### src/rtl/matrix_frame_scheduler_pkg.sv
// Shared definitions for the 8x8 LED matrix frame scheduler.
//   FRAME_W/ROWS/COLS : frame geometry (row k occupies bits [8k+7:8k])
//   SRC_A/SRC_B       : requester encoding used for priority and source tracking
//   frame_buf_t       : a buffered frame together with the producer it came from
package matrix_frame_scheduler_pkg;

  localparam int FRAME_W = 64;
  localparam int ROWS    = 8;
  localparam int COLS    = 8;
  localparam int ROW_W   = 3;

  localparam logic SRC_A = 1'b0;
  localparam logic SRC_B = 1'b1;

  typedef struct packed {
    logic [FRAME_W-1:0] data;
    logic               src;
  } frame_buf_t;

  // Column byte for row k of a frame.
  function automatic logic [COLS-1:0] row_slice(input logic [FRAME_W-1:0] f,
                                                input logic [ROW_W-1:0]   k);
    return f[int'(k)*COLS +: COLS];
  endfunction

  // One-hot row select for row k.
  function automatic logic [ROWS-1:0] row_onehot(input logic [ROW_W-1:0] k);
    return ROWS'(1) << k;
  endfunction

endpackage

### src/rtl/matrix_frame_scheduler_scan_timer.sv
// Row dwell timer for the LED matrix scan.
// tick counts 0..SCAN_DIV-1; each wrap advances row_idx modulo 8.
// Ports:
//   i_clk, i_rst     : clock, asynchronous active-high reset
//   o_boundary       : last cycle of the frame (tick==SCAN_DIV-1, row_idx==7)
//   o_row_idx        : row currently being scanned
//   o_in_deadtime    : high for the first DEADTIME cycles of each row slot
module matrix_frame_scheduler_scan_timer
  import matrix_frame_scheduler_pkg::*;
#(
  parameter int SCAN_DIV = 65536,
  parameter int DEADTIME = 2
) (
  input  logic             i_clk,
  input  logic             i_rst,
  output logic             o_boundary,
  output logic [ROW_W-1:0] o_row_idx,
  output logic             o_in_deadtime
);

  localparam int TICK_W = (SCAN_DIV > 1) ? $clog2(SCAN_DIV) : 1;
  localparam logic [TICK_W-1:0] TICK_MAX = TICK_W'(SCAN_DIV - 1);
  localparam logic [ROW_W-1:0]  ROW_MAX  = ROW_W'(ROWS - 1);

  logic [TICK_W-1:0] r_tick;
  logic [ROW_W-1:0]  r_row_idx;
  logic              w_tick_wrap;

  assign w_tick_wrap = (r_tick == TICK_MAX);

  always_ff @(posedge i_clk or posedge i_rst) begin
    if (i_rst) begin
      r_tick    <= '0;
      r_row_idx <= '0;
    end else if (w_tick_wrap) begin
      r_tick    <= '0;
      r_row_idx <= r_row_idx + ROW_W'(1);
    end else begin
      r_tick    <= r_tick + TICK_W'(1);
    end
  end

  assign o_boundary = w_tick_wrap && (r_row_idx == ROW_MAX);
  assign o_row_idx  = r_row_idx;

  // A zero deadtime would make the comparison constant, so it is special-cased.
  generate
    if (DEADTIME == 0) begin : g_no_dead
      assign o_in_deadtime = 1'b0;
    end else begin : g_dead
      assign o_in_deadtime = (r_tick < TICK_W'(DEADTIME));
    end
  endgenerate

endmodule

### src/rtl/matrix_frame_scheduler.sv
// Scan sequencer and round-robin arbiter for an 8x8 LED matrix.
// Two producers (A, B) offer 64-bit frames over valid/ready; an accepted frame
// lands in the back buffer and is promoted to the front buffer only at a frame
// boundary, so the displayed image never tears.
// Ports:
//   clk, rst            : clock, asynchronous active-high reset
//   a_valid/a_data/a_ready, b_valid/b_data/b_ready : producer handshakes
//   blank               : forces row/column dark while scanning continues
//   row, column         : registered one-hot row select and column data
//   frame_tick          : registered one-cycle pulse after each frame boundary
//   src_b               : producer of the displayed frame (0 = A, 1 = B)
module matrix_frame_scheduler
  import matrix_frame_scheduler_pkg::*;
#(
  parameter int SCAN_DIV = 65536,
  parameter int DEADTIME = 2
) (
  input  logic               clk,
  input  logic               rst,
  input  logic               a_valid,
  input  logic [FRAME_W-1:0] a_data,
  output logic               a_ready,
  input  logic               b_valid,
  input  logic [FRAME_W-1:0] b_data,
  output logic               b_ready,
  input  logic               blank,
  output logic [ROWS-1:0]    row,
  output logic [COLS-1:0]    column,
  output logic               frame_tick,
  output logic               src_b
);

  logic             w_boundary;
  logic             w_in_deadtime;
  logic [ROW_W-1:0] w_row_idx;

  logic [FRAME_W-1:0] r_front;
  frame_buf_t         r_back;
  logic               r_pending;
  logic               r_prio;
  logic               r_src_b;
  // Stays low until the first swap so the matrix is dark, not a lit row of
  // empty columns, before any frame has been shown.
  logic               r_front_vld;

  logic [ROWS-1:0] r_row;
  logic [COLS-1:0] r_column;
  logic            r_frame_tick;

  logic w_a_ready;
  logic w_b_ready;
  logic w_a_xfer;
  logic w_b_xfer;

  matrix_frame_scheduler_scan_timer #(
    .SCAN_DIV (SCAN_DIV),
    .DEADTIME (DEADTIME)
  ) u_scan_timer (
    .i_clk         (clk),
    .i_rst         (rst),
    .o_boundary    (w_boundary),
    .o_row_idx     (w_row_idx),
    .o_in_deadtime (w_in_deadtime)
  );

  // A lone requester is always granted; on contention prio decides. The two
  // readies can never both be high while both valids are high, so at most one
  // transfer happens per cycle.
  assign w_a_ready = ~r_pending & (~b_valid | (r_prio == SRC_A));
  assign w_b_ready = ~r_pending & (~a_valid | (r_prio == SRC_B));
  assign w_a_xfer  = a_valid & w_a_ready;
  assign w_b_xfer  = b_valid & w_b_ready;

  // Buffer and arbitration state. A transfer requires pending=0 and a swap
  // requires pending=1, so a transfer on the boundary cycle loads back without
  // swapping and that frame waits for the following boundary.
  always_ff @(posedge clk or posedge rst) begin
    if (rst) begin
      r_front     <= '0;
      r_back      <= '0;
      r_pending   <= 1'b0;
      r_prio      <= SRC_A;
      r_src_b     <= 1'b0;
      r_front_vld <= 1'b0;
    end else if (w_a_xfer || w_b_xfer) begin
      r_back.data <= w_a_xfer ? a_data : b_data;
      r_back.src  <= w_a_xfer ? SRC_A : SRC_B;
      r_pending   <= 1'b1;
      r_prio      <= w_a_xfer ? SRC_B : SRC_A;
    end else if (w_boundary && r_pending) begin
      r_front     <= r_back.data;
      r_src_b     <= r_back.src;
      r_front_vld <= 1'b1;
      r_pending   <= 1'b0;
    end
  end

  // Output stage: registered from the current-cycle scan state.
  always_ff @(posedge clk or posedge rst) begin
    if (rst) begin
      r_row        <= '0;
      r_column     <= '0;
      r_frame_tick <= 1'b0;
    end else begin
      if (blank || w_in_deadtime || !r_front_vld) begin
        r_row    <= '0;
        r_column <= '0;
      end else begin
        r_row    <= row_onehot(w_row_idx);
        r_column <= row_slice(r_front, w_row_idx);
      end
      r_frame_tick <= w_boundary;
    end
  end

  assign a_ready    = w_a_ready;
  assign b_ready    = w_b_ready;
  assign row        = r_row;
  assign column     = r_column;
  assign frame_tick = r_frame_tick;
  assign src_b      = r_src_b;

endmodule
### config.mk
export PLATFORM = asap7
export DESIGN_NAME = matrix_frame_scheduler
export DESIGN_NICKNAME = d
export VERILOG_FILES = /design/src/rtl/matrix_frame_scheduler_pkg.sv /design/src/rtl/matrix_frame_scheduler_scan_timer.sv /design/src/rtl/matrix_frame_scheduler.sv
export SDC_FILE = /design/constraint.sdc
export NUM_CORES = 1
export LEC_CHECK = 0
export BUFFER_PORTS_ARGS = -buffer_cell BUFx2_ASAP7_75t_R
export CORE_MARGIN = 1
export CORE_UTILIZATION = 53
export CORNER = BC
export DETAILED_ROUTE_END_ITERATION = 10
export HOLD_SLACK_MARGIN = 6.0
export PLACE_DENSITY = 0.76
export SYNTH_ARGS = -nofsm -noshare
export SYNTH_HDL_FRONTEND = slang
export SYNTH_SLANG_ARGS = --single-unit
export TNS_END_PERCENT = 10
### constraint.sdc
# times in ps, capacitances in fF
create_clock -name clk -period 410 [get_ports clk]
set_input_delay 82 -clock clk [delete_from_list [all_inputs] [get_ports clk]]
set_output_delay 82 -clock clk [all_outputs]
set_load 2 [all_outputs]
### asap7_excerpts/config.mk
# Excerpt of asap7/config.mk
# The design's config.mk overrides what is set with ?=.
export DONT_USE_CELLS          = *x1p*_ASAP7* *xp*_ASAP7*
export DONT_USE_CELLS          += SDF* ICG*
export IO_PLACER_H             ?= M4
export IO_PLACER_V             ?= M5
export MIN_ROUTING_LAYER       ?= M2
export MIN_CLK_ROUTING_LAYER   ?= M4
export MAX_ROUTING_LAYER       ?= M7
### asap7_excerpts/tech.lef
# Excerpt of asap7/lef/asap7_tech_1x_201209.lef
LAYER M2
  TYPE ROUTING ;
  DIRECTION HORIZONTAL ;
  WIDTH 0.018 ;
  PITCH 0.045 0.036 ;
END M2
LAYER M3
  TYPE ROUTING ;
  DIRECTION VERTICAL ;
  PITCH 0.036 ;
  WIDTH 0.018 ;
END M3
LAYER M4
  TYPE ROUTING ;
  DIRECTION HORIZONTAL ;
  PITCH 0.048 ;
  WIDTH 0.024 ;
END M4
LAYER M5
  TYPE ROUTING ;
  DIRECTION VERTICAL ;
  PITCH 0.048 ;
  WIDTH 0.024 ;
END M5
LAYER M6
  TYPE ROUTING ;
  DIRECTION HORIZONTAL ;
  PITCH 0.064 ;
  WIDTH 0.032 ;
END M6
LAYER M7
  TYPE ROUTING ;
  DIRECTION VERTICAL ;
  PITCH 0.064 ;
  WIDTH 0.032 ;
  TYPE ROUTING ;
  DIRECTION VERTICAL ;
END M7
# Excerpt of asap7/lef/asap7sc7p5t_28_R_1x_220121a.lef
SITE asap7sc7p5t
  CLASS CORE ;
  SIZE 0.054 BY 0.270 ;
END asap7sc7p5t
### asap7_excerpts/setRC.tcl
# Excerpt of asap7/setRC.tcl
# kohm/um and fF/um, for estimates until the routed wires are extracted.
set_layer_rc -layer M2 -resistance 4.62311E-02 -capacitance 1.84542E-01
set_layer_rc -layer M3 -resistance 3.63251E-02 -capacitance 1.53955E-01
set_layer_rc -layer M4 -resistance 2.03083E-02 -capacitance 1.89434E-01
set_layer_rc -layer M5 -resistance 1.93005E-02 -capacitance 1.71593E-01
set_layer_rc -layer M6 -resistance 1.18619E-02 -capacitance 1.76146E-01
set_layer_rc -layer M7 -resistance 1.25311E-02 -capacitance 1.47030E-01
set_wire_rc -signal -resistance 3.23151E-02 -capacitance 1.73323E-01
set_wire_rc -clock -resistance 5.13971E-02 -capacitance 1.44549E-01
### asap7_excerpts/cells.lib
/* Parts of the Liberty data used for synthesis and timing (excerpt, values as in the source). It
   holds, for a selection of cell families, the type with the most instances after synthesis of run
   1. Some cells of the worst setup path after layout of run 1 are included. Some of that path's
   arcs have their delay table, with only the index points near the path's slews and loads. The
   other tables are samples, cut to their first index points. All files have the units and
   conditions of the first. Other cells, attributes and tables are omitted. */
/* asap7/lib/NLDM/asap7sc7p5t_SIMPLE_RVT_FF_nldm_211120.lib.gz */
library (asap7sc7p5t_SIMPLE_RVT_FF_nldm_250407) {
  delay_model : table_lookup;
  capacitive_load_unit (1,ff);
  leakage_power_unit : "1pW";
  time_unit : "1ps";
  voltage_unit : "1V";
  nom_temperature : 0;
  nom_voltage : 0.77;
  operating_conditions (FF_0.77_0) {
    process : 1;
    temperature : 0;
    voltage : 0.77;
  }
  lu_table_template (delay_template_7x7) {
    variable_1 : input_net_transition;
    variable_2 : total_output_net_capacitance;
  }
  cell (AND2x2_ASAP7_75t_R) {
    area : 0.08748;
    cell_leakage_power : 91.3895;
    leakage_power () {
      value : 91.3895;
    }
    pin (Y) {
      direction : output;
      function : "(A * B)";
      timing () {
        related_pin : "A";
        timing_sense : positive_unate;
        timing_type : combinational;
        cell_rise (delay_template_7x7) {
          index_1 ("80, 160");
          index_2 ("1.44, 2.88");
          values ( \
            "23.2849, 25.939", \
            "27.1954, 30.0272" \
          );
        }
      }
    }
    pin (A) {
      direction : input;
      capacitance : 0.565527;
    }
    pin (B) {
      direction : input;
      capacitance : 0.577011;
    }
  }
  cell (NAND2x1_ASAP7_75t_R) {
    area : 0.08748;
    cell_leakage_power : 73.0228;
    leakage_power () {
      value : 73.0228;
    }
    pin (Y) {
      direction : output;
      function : "(!A) + (!B)";
    }
    pin (A) {
      direction : input;
      capacitance : 1.07898;
    }
    pin (B) {
      direction : input;
      capacitance : 1.08055;
    }
  }
  cell (NAND3x2_ASAP7_75t_R) {
    area : 0.2916;
    pin (Y) {
      direction : output;
      function : "(!A) + (!B) + (!C)";
      timing () {
        related_pin : "C";
        timing_sense : negative_unate;
        timing_type : combinational;
        cell_rise (delay_template_7x7) {
          index_1 ("40, 80, 160");
          index_2 ("1.44, 2.88");
          values ( \
            "21.4927, 24.2158", \
            "29.5332, 33.115", \
            "42.0154, 46.4477" \
          );
        }
      }
    }
    pin (A) {
      direction : input;
      capacitance : 2.8911;
    }
    pin (B) {
      direction : input;
      capacitance : 2.82094;
    }
    pin (C) {
      direction : input;
      capacitance : 2.6173;
    }
  }
  cell (NOR3x1_ASAP7_75t_R) {
    area : 0.16038;
    pin (Y) {
      direction : output;
      function : "(!A * !B * !C)";
      timing () {
        related_pin : "A";
        timing_sense : negative_unate;
        timing_type : combinational;
        cell_fall (delay_template_7x7) {
          index_1 ("40, 80, 160");
          index_2 ("1.44, 2.88, 5.76");
          values ( \
            "15.8204, 21.1635, 29.624", \
            "20.3551, 27.2455, 38.3558", \
            "26.7882, 35.8164, 50.3136" \
          );
        }
      }
    }
    pin (A) {
      direction : input;
      capacitance : 1.43523;
    }
    pin (B) {
      direction : input;
      capacitance : 1.39649;
    }
    pin (C) {
      direction : input;
      capacitance : 1.3572;
    }
  }
}
/* asap7/lib/NLDM/asap7sc7p5t_SEQ_RVT_FF_nldm_220123.lib */
library (asap7sc7p5t_SEQ_RVT_FF_nldm_220123) {
  lu_table_template (delay_template_7x7) {
    variable_1 : input_net_transition;
    variable_2 : total_output_net_capacitance;
  }
  power_lut_template (passive_power_template_7x1) {
    variable_1 : input_transition_time;
  }
  cell (DFFASRHQNx1_ASAP7_75t_R) {
    area : 0.37908;
    leakage_power () {
      value : 190.671;
    }
    pin (QN) {
      direction : output;
      function : "IQN";
      timing () {
        related_pin : "CLK";
        timing_sense : non_unate;
        timing_type : rising_edge;
        cell_rise (delay_template_7x7) {
          index_1 ("10, 20, 40");
          index_2 ("5.76, 11.52, 23.04, 46.08");
          values ( \
            "57.5094, 74.0094, 104.727, 165.441", \
            "60.2201, 76.7139, 107.432, 168.159", \
            "64.1477, 80.6348, 111.372, 172.001" \
          );
        }
      }
    }
    pin (CLK) {
      direction : input;
      capacitance : 0.503152;
      internal_power () {
        when : "(!D * !RESETN * !SETN * !QN)";
        rise_power (passive_power_template_7x1) {
          index_1 ("5, 10, 20");
          values ( \
            "0.3345, 0.32966, 0.324972" \
          );
        }
      }
    }
    pin (D) {
      direction : input;
      capacitance : 0.623429;
    }
    pin (RESETN) {
      direction : input;
      capacitance : 0.802909;
    }
    pin (SETN) {
      direction : input;
      capacitance : 1.16446;
    }
    ff (IQN,IQNN) {
      clear : "!SETN";
      clocked_on : "CLK";
      next_state : "!D";
      preset : "!RESETN";
    }
  }
}
---- Word-level counts from Yosys, hierarchy flattened ----
Index checks and enable logic that the tools add are counted.
W data, S select, Z words.
cells by class
  multiplexer cells ....................... 8
  $add $sub $neg .......................... 2
  order comparisons ....................... 1
  equal/unequal tests ..................... 2
  bitwise operators ....................... 11
  shifts and indexed selects .............. 2
  reduce and logical (&&, ||, !) cells .... 8
operators with widths
  kind                     number
  $mux W64                 1
  $shiftx A64 B7 Y8        1
  $add A16 B1 Y16 const B  1
  $eq A16 B16 Y1 const B   1
  $lt A16 B2 Y1 const B    1
  $mux W16                 1
  $mux W8                  2
  $shl A1 B3 Y8 const A    1
  $not A1 Y1               5
  $and A1 B1 Y1            4
  $mux W1                  4
  $add A3 B1 Y3 const B    1
  $eq A3 B3 Y1 const B     1
  $logic_or A1 B1 Y1       3
  $logic_and A1 B1 Y1      2
  $or A1 B1 Y1             2
  $reduce_and A2 Y1        1
  $reduce_bool A2 Y1       1
  $logic_not A1 Y1         1
storage, ports and cells
  input port bits ......................... 133
  bits in registers ....................... 169
  word-level logic and storage cells ...... 46
  output and inout bits ................... 20

---- Depth between registers and ports, before layout ----
Gate-level depths: netlist of run 1.
  word-level depth ........................ 7
  gate-level depth with buffers ........... 7
  gate-level depth less buffers ........... 4

---- Hierarchy ----
From an unflattened synthesis of run 1, not the netlist that was laid out.
unflattened totals
  cell total of the unflattened synthesis .. 763
  area total of the unflattened synthesis .. 119.818 sq um
modules (own cells, without submodules)
  module                             seq. area each (sq um)  cells each  instances  area each (sq um)
  matrix_frame_scheduler             56.862                  694         1          107.003
  matrix_frame_scheduler_scan_timer  7.203                   69          1          12.816

---- Worst setup path after synthesis of run 1 ----
No wires, ideal clock.
  path type ............................... input-to-reg
  start ................................... input port a_valid
  end ..................................... register r_back[1] (netlist bit)
  path buffers ............................ 2
  library setup time ...................... 14.8 ps
  slack ................................... 206.1 ps
  arrival time ............................ 189.1 ps
  stages .................................. 5
  cell sequence ........................... INVx1 > AO21x1 > BUFx2 > BUFx2 > OA31x2
on the way
  word-level cells in the longest chain between the ends .. 5
  elaborated cells between the ends (all ways) .. 7
  those cells by class .................... mux (1); bitwise (5); reduce/logical (1)
RTL lines
  item                line                          source
  start, declared     matrix_frame_scheduler.sv:20  input logic a_valid,
  $not A1 Y1          matrix_frame_scheduler.sv:70  assign w_b_ready = ~r_pending & (~a_valid | (r_prio == SRC_B));
  $or A1 B1 Y1        matrix_frame_scheduler.sv:70
  $and A1 B1 Y1       matrix_frame_scheduler.sv:70
  $and A1 B1 Y1       matrix_frame_scheduler.sv:72  assign w_b_xfer = b_valid & w_b_ready;
  $logic_or A1 B1 Y1  matrix_frame_scheduler.sv:85  end else if (w_a_xfer || w_b_xfer) begin
  end, declared       matrix_frame_scheduler.sv:38  frame_buf_t r_back;
Several ways; a longest one is shown, not always the timed one.
A chain may end at the register's enable or synchronous reset.

---- Final worst setup path of run 1 ----
  start ................................... register u_scan_timer.r_row_idx[2] (netlist: u_scan_timer.o_row_idx[2])
  end ..................................... register r_pending
on the way
  word-level cells in the longest chain between the ends .. 4
RTL lines
  item                                 line                                     source
  start, declared                      matrix_frame_scheduler_scan_timer.sv:26  logic [ROW_W-1:0] r_row_idx;
  start signal, assigned               matrix_frame_scheduler_scan_timer.sv:37  r_row_idx <= r_row_idx + ROW_W'(1);
  $eq A3 B3 Y1                         matrix_frame_scheduler_scan_timer.sv:43  assign o_boundary = w_tick_wrap && (r_row_idx == ROW_MAX);
  $logic_and A1 B1 Y1                  matrix_frame_scheduler_scan_timer.sv:43
  $logic_and A1 B1 Y1                  matrix_frame_scheduler.sv:90             end else if (w_boundary && r_pending) begin
  $reduce_bool A2 Y1 (no source line)  n/a
  end signal, assigned                 matrix_frame_scheduler.sv:81             r_pending <= 1'b0;
  end signal, assigned                 matrix_frame_scheduler.sv:88             r_pending <= 1'b1;
  end signal, assigned                 matrix_frame_scheduler.sv:94             r_pending <= 1'b0;
  end, declared                        matrix_frame_scheduler.sv:39             logic r_pending;
Every way passes these cells.

---- The excerpt's cells in the synthesized netlist of run 1 ----
cells by type
  library cell                   number  total area (sq um)
  DFFASRHQNx1                    169     64.065
  AND2x2                         113     9.885
  NAND2x1                        86      7.523
  NAND3x2                        1       0.292
  NOR3x1                         1       0.160
  types not in the excerpt (28)  451     49.280
  all cells                      821     131.205

---- Cell delays on the worst setup path of the routed design of run 1 ----
Loads are pin plus wire capacitance. Wire resistance can move a delay away from a plain table lookup.
launch
  path type ............................... reg-to-reg
  launch clock arrival .................... 62.3 ps
arcs
  library cell  pins       edges         input wire delay (ps)  input slew (ps)  fanout  load capacitance (fF)  arc delay (ps)  arrival at the output (ps)
  DFFASRHQNx1   CLK -> QN  rise -> rise  0.0                    13.4             15      13.36                  78.3            140.5
  NOR3x1        A -> Y     rise -> fall  1.5                    91.5             3       2.02                   24.1            166.1
  AND4x2        D -> Y     fall -> fall  0.2                    28.5             30      25.78                  47.1            213.4
  NAND3x2       C -> Y     fall -> rise  7.4                    75.9             1       1.44                   28.7            249.5
  BUFx6f        A -> Y     rise -> rise  0.1                    32.7             67      84.08                  43.3            292.9
  AND2x2        A -> Y     rise -> rise  17.9                   113.1            1       0.65                   23.4            334.2
at the end point
  arrival time ............................ 334.2 ps
  data required time ...................... 457.3 ps
  slack ................................... 123.0 ps

==> summary.md, run 1 <==
- run status: finished clean
- sum of routed wire length over all layers: 2.410 mm
- Vias: 8,456
- worst slew pin tran: 202.0 ps
- Final Cycle Share: 69.99%
- number of flip-flops and latches in the synthesized netlist: 169
- final worst setup slack: 123.0 ps
- proportion of layout cells with a drive suffix above 1: 38.71%
- Static Leakage: 72.56 nW
- maximum single-stage delay on the critical path: 78 ps
- count of filler cells inserted in the layout: 1,271
- count of final setup violators: 0
- initial standard-cell utilization of the core: 54.44%
- number of nets in the layout: 1,237
- maximum clock insertion buffer count: 2
- H-tree levels: 4
- max_slew headroom: 36.88%
- number of buffers added to fix hold violations after cts: 0
- Peak supply drop: 0.003108 V
- average wire per standard cell: 1.959 µm
- internal reg-to-reg setup slack: 123 ps
- DP Wirelength: 1.757 mm
- achievable frequency: 3485 MHz
- required time of the worst setup path: 457 ps
- netlist area before placement: 131.2 µm²
- WP data arrival: 334 ps
- type of the worst setup path: reg -> reg
- reported max-cap violation count: 0
- length of the first detailed-routing pass in iterations: 4
- Worst setup EP type: flip-flop
- Cells after Synth: 821
- count of buffering cells on the critical path with inverters included: 1
- Max Slew Vio Count: 0
- count of boundary I/O pins: 153
- YS warnings: 1
- via count of the first global-routing pass: 8,174
- via density per instance: 6.875
- skew final: 4.391 ps
- quantity of I/O buffers inserted on ports: 152
- overall routing resource usage: 9.399%
- pre-CTS setup slack: 136.3 ps
- clock sink count: 169
- Clock transition at path regs: 13 ps
- clock buffers created by TritonCTS: 17
- quantity of gates resized following cts: 0
- Die H: 17.73 µm
- post-synthesis average cell area: 0.1598 µm²
- number of distinct library cells after synthesis: 33
- ant diodes: 0
- post-synth top area cell: DFFASRHQNx1_ASAP7_75t_R
- sum of negative setup slack: 0 ps
- area overhead of the layout relative to synthesis: 17.16%
- clock insertion delay at the later pin of the skew report: 63 ps
- wire length of the first global-routing pass: 3.890 mm
- library cell used as clock root buffer: BUFx4_ASAP7_75t_R
- CTS tree: built
- Synth area leaders: DFFASRHQNx1_ASAP7_75t_R (49%), OA31x2_ASAP7_75t_R (8.8%), AND2x2_ASAP7_75t_R (7.5%)
- crit-path max FO: 67
- worst-path cell with the longest stage delay: DFFASRHQNx1_ASAP7_75t_R
- DRC violation count after routing: 0
- register area share after synthesis: 48.83%
- top cell type's share of synthesized area: 48.83%
- Final Hold Viols: 0
- 1st-iter DRT viols: 225
- floorplan die width: 17.73 µm
- full die area: 314.5 µm²
- routability congestion estimate from global placement: 0.5815
- Worst setup SP type: flip-flop
- Power per Cell Area: 7415 mW/mm²
- commonest non-fill, non-tap cells in the layout: DFFASRHQNx1_ASAP7_75t_R (169), TIEHIx1_ASAP7_75t_R (169), BUFx2_ASAP7_75t_R (154), AND2x2_ASAP7_75t_R (113), NAND2x1_ASAP7_75t_R (86)
- kind of cell adding the most delay to the critical path: simple AND/OR/NAND/NOR gates
- cell breakdown of the critical path: NOR3x1 -> AND4x2 -> NAND3x2 -> BUFx6f -> AND2x2
- final critical path time including I/O delays and setup: 287.0 ps
- setup repair after global routing missed its margin: false
- Core Box Area: 241.0 µm²
- count of nets left with antenna violations after detail routing: 0
- number of rows created at floorplan: 57
- min-delay worst type: in -> reg
- global route total overflow: 0
- number of buffers inserted to repair setup after CTS: 0
- largest net degree at the start of global routing: 72
where the power goes:
group | leakage, nW | switching, W | internal, W
combinational | 50.0 | 0.0000566 | 0.0000821
sequential | 18.2 | 0.0000276 | 0.000454
clock | 4.34 | 0.000237 | 0.000282
area by class of cell:
cell class,instances,area [µm²],area share [%]
timing repair buffer,165,12.45,8.100
tie,169,7.392,4.809
multi-input combinational,510,58.48,38.04
clock inverter,9,0.7873,0.5122
inverter,72,3.178,2.068
tap,114,3.324,2.163
sequential,169,64.06,41.68
clock buffer,22,4.039,2.627
logic make-up after synthesis:
group	share of synthesized area, %
AOI/OAI and AO/OA	20.10
DFF	48.83
other	0.03334
xor gates and xnor gates	1.600
and+or+nand+nor	22.86
buffers and inverters	6.579
Yosys cell counts (all sizes together):
library cell  count
AO222            11
AO21              3
OR3              19
OA21              4
INV              72
OR2               4
AND3             11
AND2            113
NAND2            86
XOR2              8
OAI21             3
XNOR2             5
NOR2              5
NOR3              2
AND5              1
NAND3             1
AO211             1
OR4               2
AND4             77
OA31             53
AOI21            65
BUF              69
AOI211            1
OA211            33
OR5               2
DFFASRHQN       169
TIEHI             1
per-stage QoR:
step                      util (%)  area, µm²  std cells  hold slack, ps  total power [W]
final                        63.78      153.7       1230           35.40         0.001140
after floorplan                  -      138.6        989           37.59        0.0005904
after global routing         63.78      153.7       1230           31.84         0.001171
after detailed placement     61.78      148.9       1199           39.56        0.0006293
after CTS                    63.78      153.7       1230           33.44         0.001145
after global placement       61.78      148.9       1199           39.15        0.0006283
registers in the layout, indices dropped and copies added (netlist names):
name and cells:
u_scan_timer.o_row_idx 3, r_front 64, src_b 1, r_back 65
r_prio 1, u_scan_timer.r_tick 16, frame_tick 1, row 8
r_pending 1, r_front_vld 1, column 8
worst paths after layout:
kind,cells past startpoint,startpoint,to
worst min-delay path,2,b_data[55],r_back[56]$_DFFE_PP0P_
worst max-delay path,5,u_scan_timer.o_row_idx[2]$_DFFE_PP0P_,r_pending$_DFFE_PP0P_
worst max register to register,5,u_scan_timer.o_row_idx[2]$_DFFE_PP0P_,r_pending$_DFFE_PP0P_
max in group asynchronous,3,rst,r_back[22]$_DFFE_PP0P_
worst min register to register,1,r_front[55]$_DFFE_PP0P_,r_front[55]$_DFFE_PP0P_
min in group asynchronous,2,rst,u_scan_timer.r_tick[9]$_DFF_PP0_
per-layer routing:
| layer | part of all wire (%) | vias to the layer above | GRT usage [%] | routed length [µm] |
|---|---|---|---|---|
| M6 | 0 | 0 | 0 | 0 |
| M7 | 0 | - | 0 | 0 |
| M3 | 52 | 456 | 19.64 | 1256 |
| M4 | 7.2 | 114 | 2.166 | 173 |
| M5 | 5.6 | 0 | 4.018 | 136 |
| M2 | 35 | 4666 | 20.31 | 843 |
| M1 | - | 3220 | - | - |
Note: power is estimated with default switching activity, not from simulation.
==> run 2, diff against run 1 <==
Settings changed: ABC_AREA from default to 1, PLACE_DENSITY 0.76 to 0.79.
Clock period 410 ps to 250 ps, I/O delays scaled along.
==> run 2 against run 1 <==
Effect of this change: routed wire length is 14% higher; hold slack got worse by 26 ps; flip-flop and latch count unchanged; synthesized cell count grew 12%; critical path depth decreased by 2; register-to-register slack worse by 110 ps; core utilization rose by 0.29 points; total power grew 100%; first-iteration DRC count rose by 63%; synthesized area rose by 3.8%; critical path type is now reg -> out; largest cell class unchanged; largest power group is now registers.
==> summary.md, run 2 <==
- run status: finished clean
- most frequent standard cell in the layout excluding fill and tap cells: BUFx2_ASAP7_75t_R
- 1st-iter DRT viols: 366, +63%
- sum of negative setup slack: 0 ps, unchanged
- ant diodes: 0, unchanged
- clock sink count: 169, unchanged
- library cell used as clock root buffer: BUFx4_ASAP7_75t_R
- post-route non-filler standard cell count: 1,367, +11%
- count of filler cells inserted in the layout: 1,295, +1.9%
- Vias: 9,367, +11%
- clock buffers created by TritonCTS: 17, unchanged
- Static Leakage: 79.25 nW, +9.2%
- type of the worst setup path: reg -> out
- Synth area leaders: DFFASRHQNx1_ASAP7_75t_R (47%), NAND3x1_ASAP7_75t_R (7.8%), OAI21x1_ASAP7_75t_R (6.6%)
- number of distinct library cells after synthesis: 26, -21%
- Power per Cell Area: 14,100 mW/mm², +90%
- post-synth top area cell: DFFASRHQNx1_ASAP7_75t_R
- largest registers ranked by flip-flop count: r_back (65), r_front (64), u_scan_timer.r_tick (16)
- proportion of layout cells with a drive suffix above 1: 26.10%, -13 points
- cell with the most instances after synthesis: INVx1_ASAP7_75t_R
- Multi-input gate area: 59.38 µm², +1.5%
- most common library cells after synthesis: INVx1_ASAP7_75t_R (170), DFFASRHQNx1_ASAP7_75t_R (169), OAI21x1_ASAP7_75t_R (77), NAND2x1_ASAP7_75t_R (73), NAND3x1_ASAP7_75t_R (66)
- top cell type's share of synthesized area: 47.04%, -1.8 points
- via density per instance: 6.852, -0.33%
- share of flip-flops with an asynchronous set or reset: 100.0%, unchanged
- H-tree levels: 4, unchanged
- Final Hold Viols: 0, unchanged
- sum of routed wire length over all layers: 2.747 mm, +14%
- cell breakdown of the critical path: BUFx4f -> OA21x2 -> BUFx2
- YS warnings: 1, unchanged
- quantity of I/O buffers inserted on ports: 152, unchanged
- global route total overflow: 0, unchanged
- register area share after synthesis: 47.04%, -1.8 points
- count of buffering cells on the critical path with inverters included: 2, +1
- length of the first detailed-routing pass in iterations: 4, unchanged
- register bank with the most flops: r_back
- initial standard-cell utilization of the core: 53.49%, -0.95 points
- crit-path max FO: 19, -72%
- maximum clock insertion buffer count: 2, unchanged
- largest net degree at the start of global routing: 92, +28%
- Max Slew Vio Count: 0, unchanged
- Final Cycle Share: 96.80%
- DRC violation count after routing: 0, unchanged
- count of boundary I/O pins: 153, unchanged
- area overhead of the layout relative to synthesis: 19.78%
- maximum single-stage delay on the critical path: 55 ps, -23 ps
- WP data arrival: 192 ps, -142 ps
- achievable frequency: 4132 MHz
- worst-path cell with the longest stage delay: DFFASRHQNx1_ASAP7_75t_R
- number of buffers inserted to repair setup after CTS: 0, unchanged
- Cells after Synth: 917, +12%
- reported max-cap violation count: 0, unchanged
- Worst setup EP type: output port
- number of placed instances with taps included: 1,315, +9.7%
- DP Wirelength: 1.984 mm, +13%
- min-delay worst type: in -> reg
- Worst setup SP type: flip-flop
- Finished Core Util: 64.07%, +0.29 points
- overall routing resource usage: 10.42%, +1.0 points
- Clock transition at path regs: 14 ps, about the same
- via count of the first global-routing pass: 9,025, +10%
- Core Box Area: 254.6 µm², +5.7%
- required time of the worst setup path: 200 ps, -257 ps
- number of flip-flops in the largest register: 65, unchanged
- skew final: 7.218 ps, +2.828 ps
- setup repair after global routing missed its margin: false
- number of flip-flops and latches in the synthesized netlist: 169, unchanged
- register area: 64.06 µm², unchanged
- worst slew pin tran: 192.1 ps, -9.844 ps
- netlist area before placement: 136.2 µm², +3.8%
- count of nets left with antenna violations after detail routing: 0, unchanged
- max_slew headroom: 39.96%, +3.1 points
- wire length of the first global-routing pass: 4.377 mm, +13%
- clock insertion delay at the later pin of the skew report: 66 ps, +4 ps
- routability congestion estimate from global placement: 0.5730, -1.5%
- average wire per standard cell: 2.010 µm, +2.6%
- number of nets in the layout: 1,372, +11%
- most used flip-flop cell after synthesis: DFFASRHQNx1_ASAP7_75t_R
- number of rows created at floorplan: 59, +3.5%
- commonest non-fill, non-tap cells in the layout: BUFx2_ASAP7_75t_R (178), DFFASRHQNx1_ASAP7_75t_R (169), TIEHIx1_ASAP7_75t_R (169), INVx1_ASAP7_75t_R (168), OAI21x1_ASAP7_75t_R (77)
- kind of cell adding the most delay to the critical path: flip-flops
- final critical path time including I/O delays and setup: 242.0 ps
- full die area: 325.1 µm², +3.4%
- post-synthesis average cell area: 0.1485 µm², -7.1%
- count of final setup violators: 0, unchanged
- floorplan die width: 18.03 µm, +1.7%
- CTS tree: built
- Die H: 18.03 µm, +1.7%
- Peak supply drop: 0.006043 V, +94%
## run 2: cell types whose count changed in the layout (fill, tap and decap cells not counted), moves of 53 or more
cell,change
AND2x2_ASAP7_75t_R,-97
AND4x1_ASAP7_75t_R,-73
AO21x1_ASAP7_75t_R,+63
AOI21x1_ASAP7_75t_R,-55
INVx1_ASAP7_75t_R,+97
NAND3x1_ASAP7_75t_R,+65
OA22x2_ASAP7_75t_R,+53
OA31x2_ASAP7_75t_R,-53
OAI21x1_ASAP7_75t_R,+74
## run 2: path summary, 6_finish.rpt
path | startpoint | to | slack [ps] | cells past startpoint
max in group asynchronous | rst | r_front[33]$_DFFE_PP0P_ | 154 | 4
worst max-delay path | r_pending$_DFFE_PP0P_ | b_ready | 8 | 3
min in group asynchronous | rst | r_back[15]$_DFFE_PP0P_ | 9 | 3
worst min register to register | r_front_vld$_DFFE_PP0P_ | r_front_vld$_DFFE_PP0P_ | 40 | 1
worst min-delay path | a_data[40] | r_back[41]$_DFFE_PP0P_ | 9 | 3
worst max register to register | u_scan_timer.r_tick[4]$_DFF_PP0_ | r_front[28]$_DFFE_PP0P_ | 17 | 7
## run 2: stage by stage
stage	total power [W]	hold WS, ps	cell area [µm²]	setup WS, ps
6_report	0.002299	8.960	163.1	8.000
2_1_floorplan	0.001309	37.39	143.6	41.19
5_1_grt	0.002359	6.100	163.1	2.313
3_5_place_dp	0.001407	39.84	156.5	27.49
4_1_cts	0.002302	10.03	163.1	0.9322
3_3_place_gp	0.001403	39.69	156.5	29.66
## run 2: cell families after synthesis
logic type	Yosys count	synth area share, %
xor+xnor	13	1.531
simple gates	244	19.99
compound gates	252	21.99
other cells	1	0.03212
flops	169	47.04
buf+inv	238	9.421
## run 2: cell type report
type | instances | share of cell area [%]
inverters | 170 | 4.594
tie cells | 169 | 4.531
clock inverters | 5 | 0.2681
clock buffers | 24 | 2.735
flip-flops and latches | 169 | 39.27
repair buffers | 203 | 10.09
well taps | 118 | 2.109
multi-input cells | 509 | 36.40
## run 2: what timing repair did
| item | CTS | global route |
|---|---|---|
| hold buffers | 23 | 0 |
| endpoints found under the hold margin | 35 | 0 |
| gates resized for setup | 0 | 2 |
| setup endpoints to repair | 0 | 1 |
## run 2: power by group
group          switching, W  total (W)  internal, W
Combinational      0.000278   0.000501     0.000222
Sequential        0.0000350   0.000917     0.000882
Clock              0.000379   0.000882     0.000503
## run 2: metal layers
layer | wire length [µm] | vias up | GRT usage [%]
M1 | - | 3491 | -
M2 | 933 | 5095 | 23.51
M3 | 1422 | 662 | 21.81
M4 | 285 | 119 | 2.903
M5 | 106 | 0 | 2.889
M6 | 0 | 0 | 0
M7 | 0 | - | 0
## run 2: worst min-delay path: stages
cell                delay, ps
BUFx2_ASAP7_75t_R          10
AND3x1_ASAP7_75t_R         11
OA22x2_ASAP7_75t_R         17
==> run 3, diff against run 2 <==
Settings changed: GPL_ROUTABILITY_DRIVEN from default to 0, SYNTH_HIERARCHICAL from default to 1, SYNTH_MINIMUM_KEEP_SIZE from default to 0.
==> run 3 against run 2 <==
Effect of this change: cell count grew 16%; flip-flop and latch count is the same; core utilization grew 0.69 points; non-clock buffer count grew 56; clock skew shrank 2.8 ps; final area grew 9.1%; worst setup slack lost 3.5 ps; synthesized area grew 8.7%; critical path depth grew 6; total power grew 5.8%; sequential share of layout area shrank 3.3 points; register-to-register slack lost 12 ps; largest cell class is now multi-input combinational cells.
==> summary.md, run 3 <==
- length of the first detailed-routing pass in iterations: 3, -1
- sum of negative setup slack: 0 ps, unchanged
- number of distinct library cells after synthesis: 31, +19%
- count of final setup violators: 0, unchanged
- wire length of the first global-routing pass: 4.402 mm, +0.57%
- Final Cycle Share: 98.20%, +1.4 points
- Worst setup SP type: flip-flop
- via density per instance: 6.251, -8.8%
- crit-path max FO: 34, +15
- setup repair after global routing missed its margin: false
- cell with the most instances after synthesis: DFFASRHQNx1_ASAP7_75t_R
- number of flip-flops and latches in the synthesized netlist: 169, unchanged
- clock buffers created by TritonCTS: 17, unchanged
- Power per Cell Area: 13,670 mW/mm², -3.0%
- total chip power: 0.002433 W, +5.8%
- via count of the first global-routing pass: 9,531, +5.6%
- average wire per standard cell: 1.683 µm, -16%
- Crit Reg-Reg Startpoint: u_scan_timer/r_tick[0]$_DFF_PP0_
- skew final: 4.458 ps, -2.760 ps
- Synth area leaders: DFFASRHQNx1_ASAP7_75t_R (43%), OAI21x1_ASAP7_75t_R (11%), NAND2x1_ASAP7_75t_R (8.6%)
- post-synthesis average cell area: 0.1385 µm², -6.7%
- maximum clock insertion buffer count: 2, unchanged
- DP Wirelength: 2.004 mm, +1.0%
- final critical path time including I/O delays and setup: 245.5 ps, +3.511 ps
- register area share after synthesis: 43.27%, -3.8 points
- type of the worst setup path: reg -> reg
- Core Box Area: 274.8 µm², +7.9%
- WP data arrival: 301 ps, +109 ps
- largest net degree at the start of global routing: 49, -47%
- number of nets in the layout: 1,579, +15%
- count of boundary I/O pins: 153, unchanged
- run status: finished clean
- CTS tree: built
- final worst setup slack: 4.489 ps, -3.511 ps
- required time of the worst setup path: 306 ps, +106 ps
- Peak supply drop: 0.008810 V, +46%
- Final Hold Viols: 0, unchanged
- DRC violation count after routing: 0, unchanged
- proportion of layout cells with a drive suffix above 1: 26.59%, +0.49 points
- top cell type's share of synthesized area: 43.27%, -3.8 points
- Clock transition at path regs: 13 ps, about the same
- H-tree levels: 4, unchanged
- most frequent standard cell in the layout excluding fill and tap cells: BUFx2_ASAP7_75t_R
- max_slew headroom: 57.67%, +18 points
- full die area: 350.2 µm², +7.7%
- post-synth top area cell: DFFASRHQNx1_ASAP7_75t_R
- share of flip-flops with an asynchronous set or reset: 100.0%, unchanged
- YS warnings: 33, +32
- Static Leakage: 84.97 nW, +7.2%
- most common library cells after synthesis: DFFASRHQNx1_ASAP7_75t_R (169), INVx1_ASAP7_75t_R (167), NAND2x1_ASAP7_75t_R (146), OAI21x1_ASAP7_75t_R (143), NOR2x1_ASAP7_75t_R (86)
- Cells after Synth: 1,069, +17%
- Die H: 18.71 µm, +3.8%
- initial standard-cell utilization of the core: 53.88%, +0.39 points
- number of rows created at floorplan: 61, +3.4%
- Worst setup EP type: flip-flop
- commonest non-fill, non-tap cells in the layout: BUFx2_ASAP7_75t_R (225), DFFASRHQNx1_ASAP7_75t_R (169), TIEHIx1_ASAP7_75t_R (169), INVx1_ASAP7_75t_R (166), NAND2x1_ASAP7_75t_R (146)
- count of nets left with antenna violations after detail routing: 0, unchanged
- CP Launch Point: u_scan_timer/r_tick[0]$_DFF_PP0_
- area overhead of the layout relative to synthesis: 20.20%
- netlist area before placement: 148.1 µm², +8.7%
- quantity of I/O buffers inserted on ports: 152, unchanged
- Finished Core Util: 64.76%, +0.69 points
- clock insertion delay at the later pin of the skew report: 63 ps, -3 ps
- Max Slew Vio Count: 0, unchanged
- min-delay worst type: in -> reg
- number of flip-flops in the largest register: 65, unchanged
- overall routing resource usage: 9.592%, -0.83 points
- sum of routed wire length over all layers: 2.661 mm, -3.1%
- hold path startpoint: b_data[35]
- largest registers ranked by flip-flop count: r_back (65), r_front (64), u_scan_timer/r_tick (16)
- 1st-iter DRT viols: 261, -29%
- floorplan die width: 18.71 µm, +3.8%
- register bank with the most flops: r_back
- most used flip-flop cell after synthesis: DFFASRHQNx1_ASAP7_75t_R
- ant diodes: 0, unchanged
- library cell used as clock root buffer: BUFx4_ASAP7_75t_R
- global route total overflow: 0, unchanged
- Vias: 9,883, +5.5%
- worst slew pin tran: 135.4 ps, -56.69 ps
- clock sink count: 169, unchanged
- pre-CTS setup slack: 10.52 ps, -16.97 ps
- reported max-cap violation count: 0, unchanged
- achievable frequency: 4073 MHz, -1.4%
run 3: where the power goes:
group	total, W	switching, W	leakage (nW)	internal [W]
registers	0.000999	0.000110	17.9	0.000889
logic	0.000551	0.000282	62.5	0.000268
clock network	0.000883	0.000375	4.52	0.000508
run 3: final cells by class:
| class | count | area [µm²] |
|---|---|---|
| clock inverter | 5 | 0.4082 |
| tie | 169 | 7.392 |
| tap | 122 | 3.558 |
| multi-input combinational | 658 | 69.77 |
| inverter | 172 | 7.684 |
| timing repair buffer | 259 | 20.48 |
| sequential | 169 | 64.06 |
| clock buffer | 27 | 4.622 |
| fill | 1351 | 96.84 |
run 3: what timing repair did:
item,CTS,global route
hold endpoints to repair,64,4
hold buffers,66,1
setup buffers,0,0
resized for setup,0,2
endpoints found under the setup margin,0,13
run 3: path summary, 6_finish.rpt:
| path | to | slack [ps] | cells after the start |
|---|---|---|---|
| setup / recovery | r_front[42]$_DFFE_PP0P_ | 4 | 9 |
| hold / removal | r_back[36]$_DFFE_PP0P_ | 9 | 5 |
| setup reg to reg | r_front[42]$_DFFE_PP0P_ | 4 | 9 |
| hold reg to reg | r_front_vld$_DFFE_PP0P_ | 39 | 1 |
| max in group asynchronous | r_front[60]$_DFFE_PP0P_ | 140 | 4 |
| min in group asynchronous | r_back[61]$_DFFE_PP0P_ | 13 | 3 |
run 3: through the flow:
step	std cells	hold WS [ps]	instance area (µm²)
2_1_floorplan	1236	37.49	155.4
3_3_place_gp	1482	39.45	168.0
3_5_place_dp	1482	38.88	168.0
4_1_cts	1580	6.303	177.8
5_1_grt	1581	6.824	178.0
6_report	1581	8.778	178.0
run 3: worst max-delay path, stage by stage (launching register included):
cell and delay, ps:
DFFASRHQNx1_ASAP7_75t_R 52, NOR2x2_ASAP7_75t_R 21, NAND2x2_ASAP7_75t_R 20, NOR2x2_ASAP7_75t_R 19, NAND3x2_ASAP7_75t_R 16, NOR2x1_ASAP7_75t_R 16, NAND2x2_ASAP7_75t_R 20, BUFx10_ASAP7_75t_R 25
NOR2x1_ASAP7_75t_R 13, AO21x1_ASAP7_75t_R 18
run 3: logic make-up (layout without fill, tap and decap cells):
| logic type | Yosys count | after routing | share of synthesized area, % |
|---|---|---|---|
| compound gates | 251 | 251 | 18.44 |
| xor+xnor | 14 | 14 | 1.546 |
| buf+inv | 240 | 463 | 9.561 |
| flops | 169 | 169 | 43.27 |
| other cells | 2 | 169 | 0.05908 |
| simple gates | 393 | 393 | 27.13 |
run 3: layer usage:
layer,vias up,GRT usage [%],routed length (µm)
M7,-,0,0
M2,5390,22.16,981
M5,0,2.407,92
M3,495,19.86,1370
M1,3899,-,-
M6,0,0,0
M4,99,2.630,217
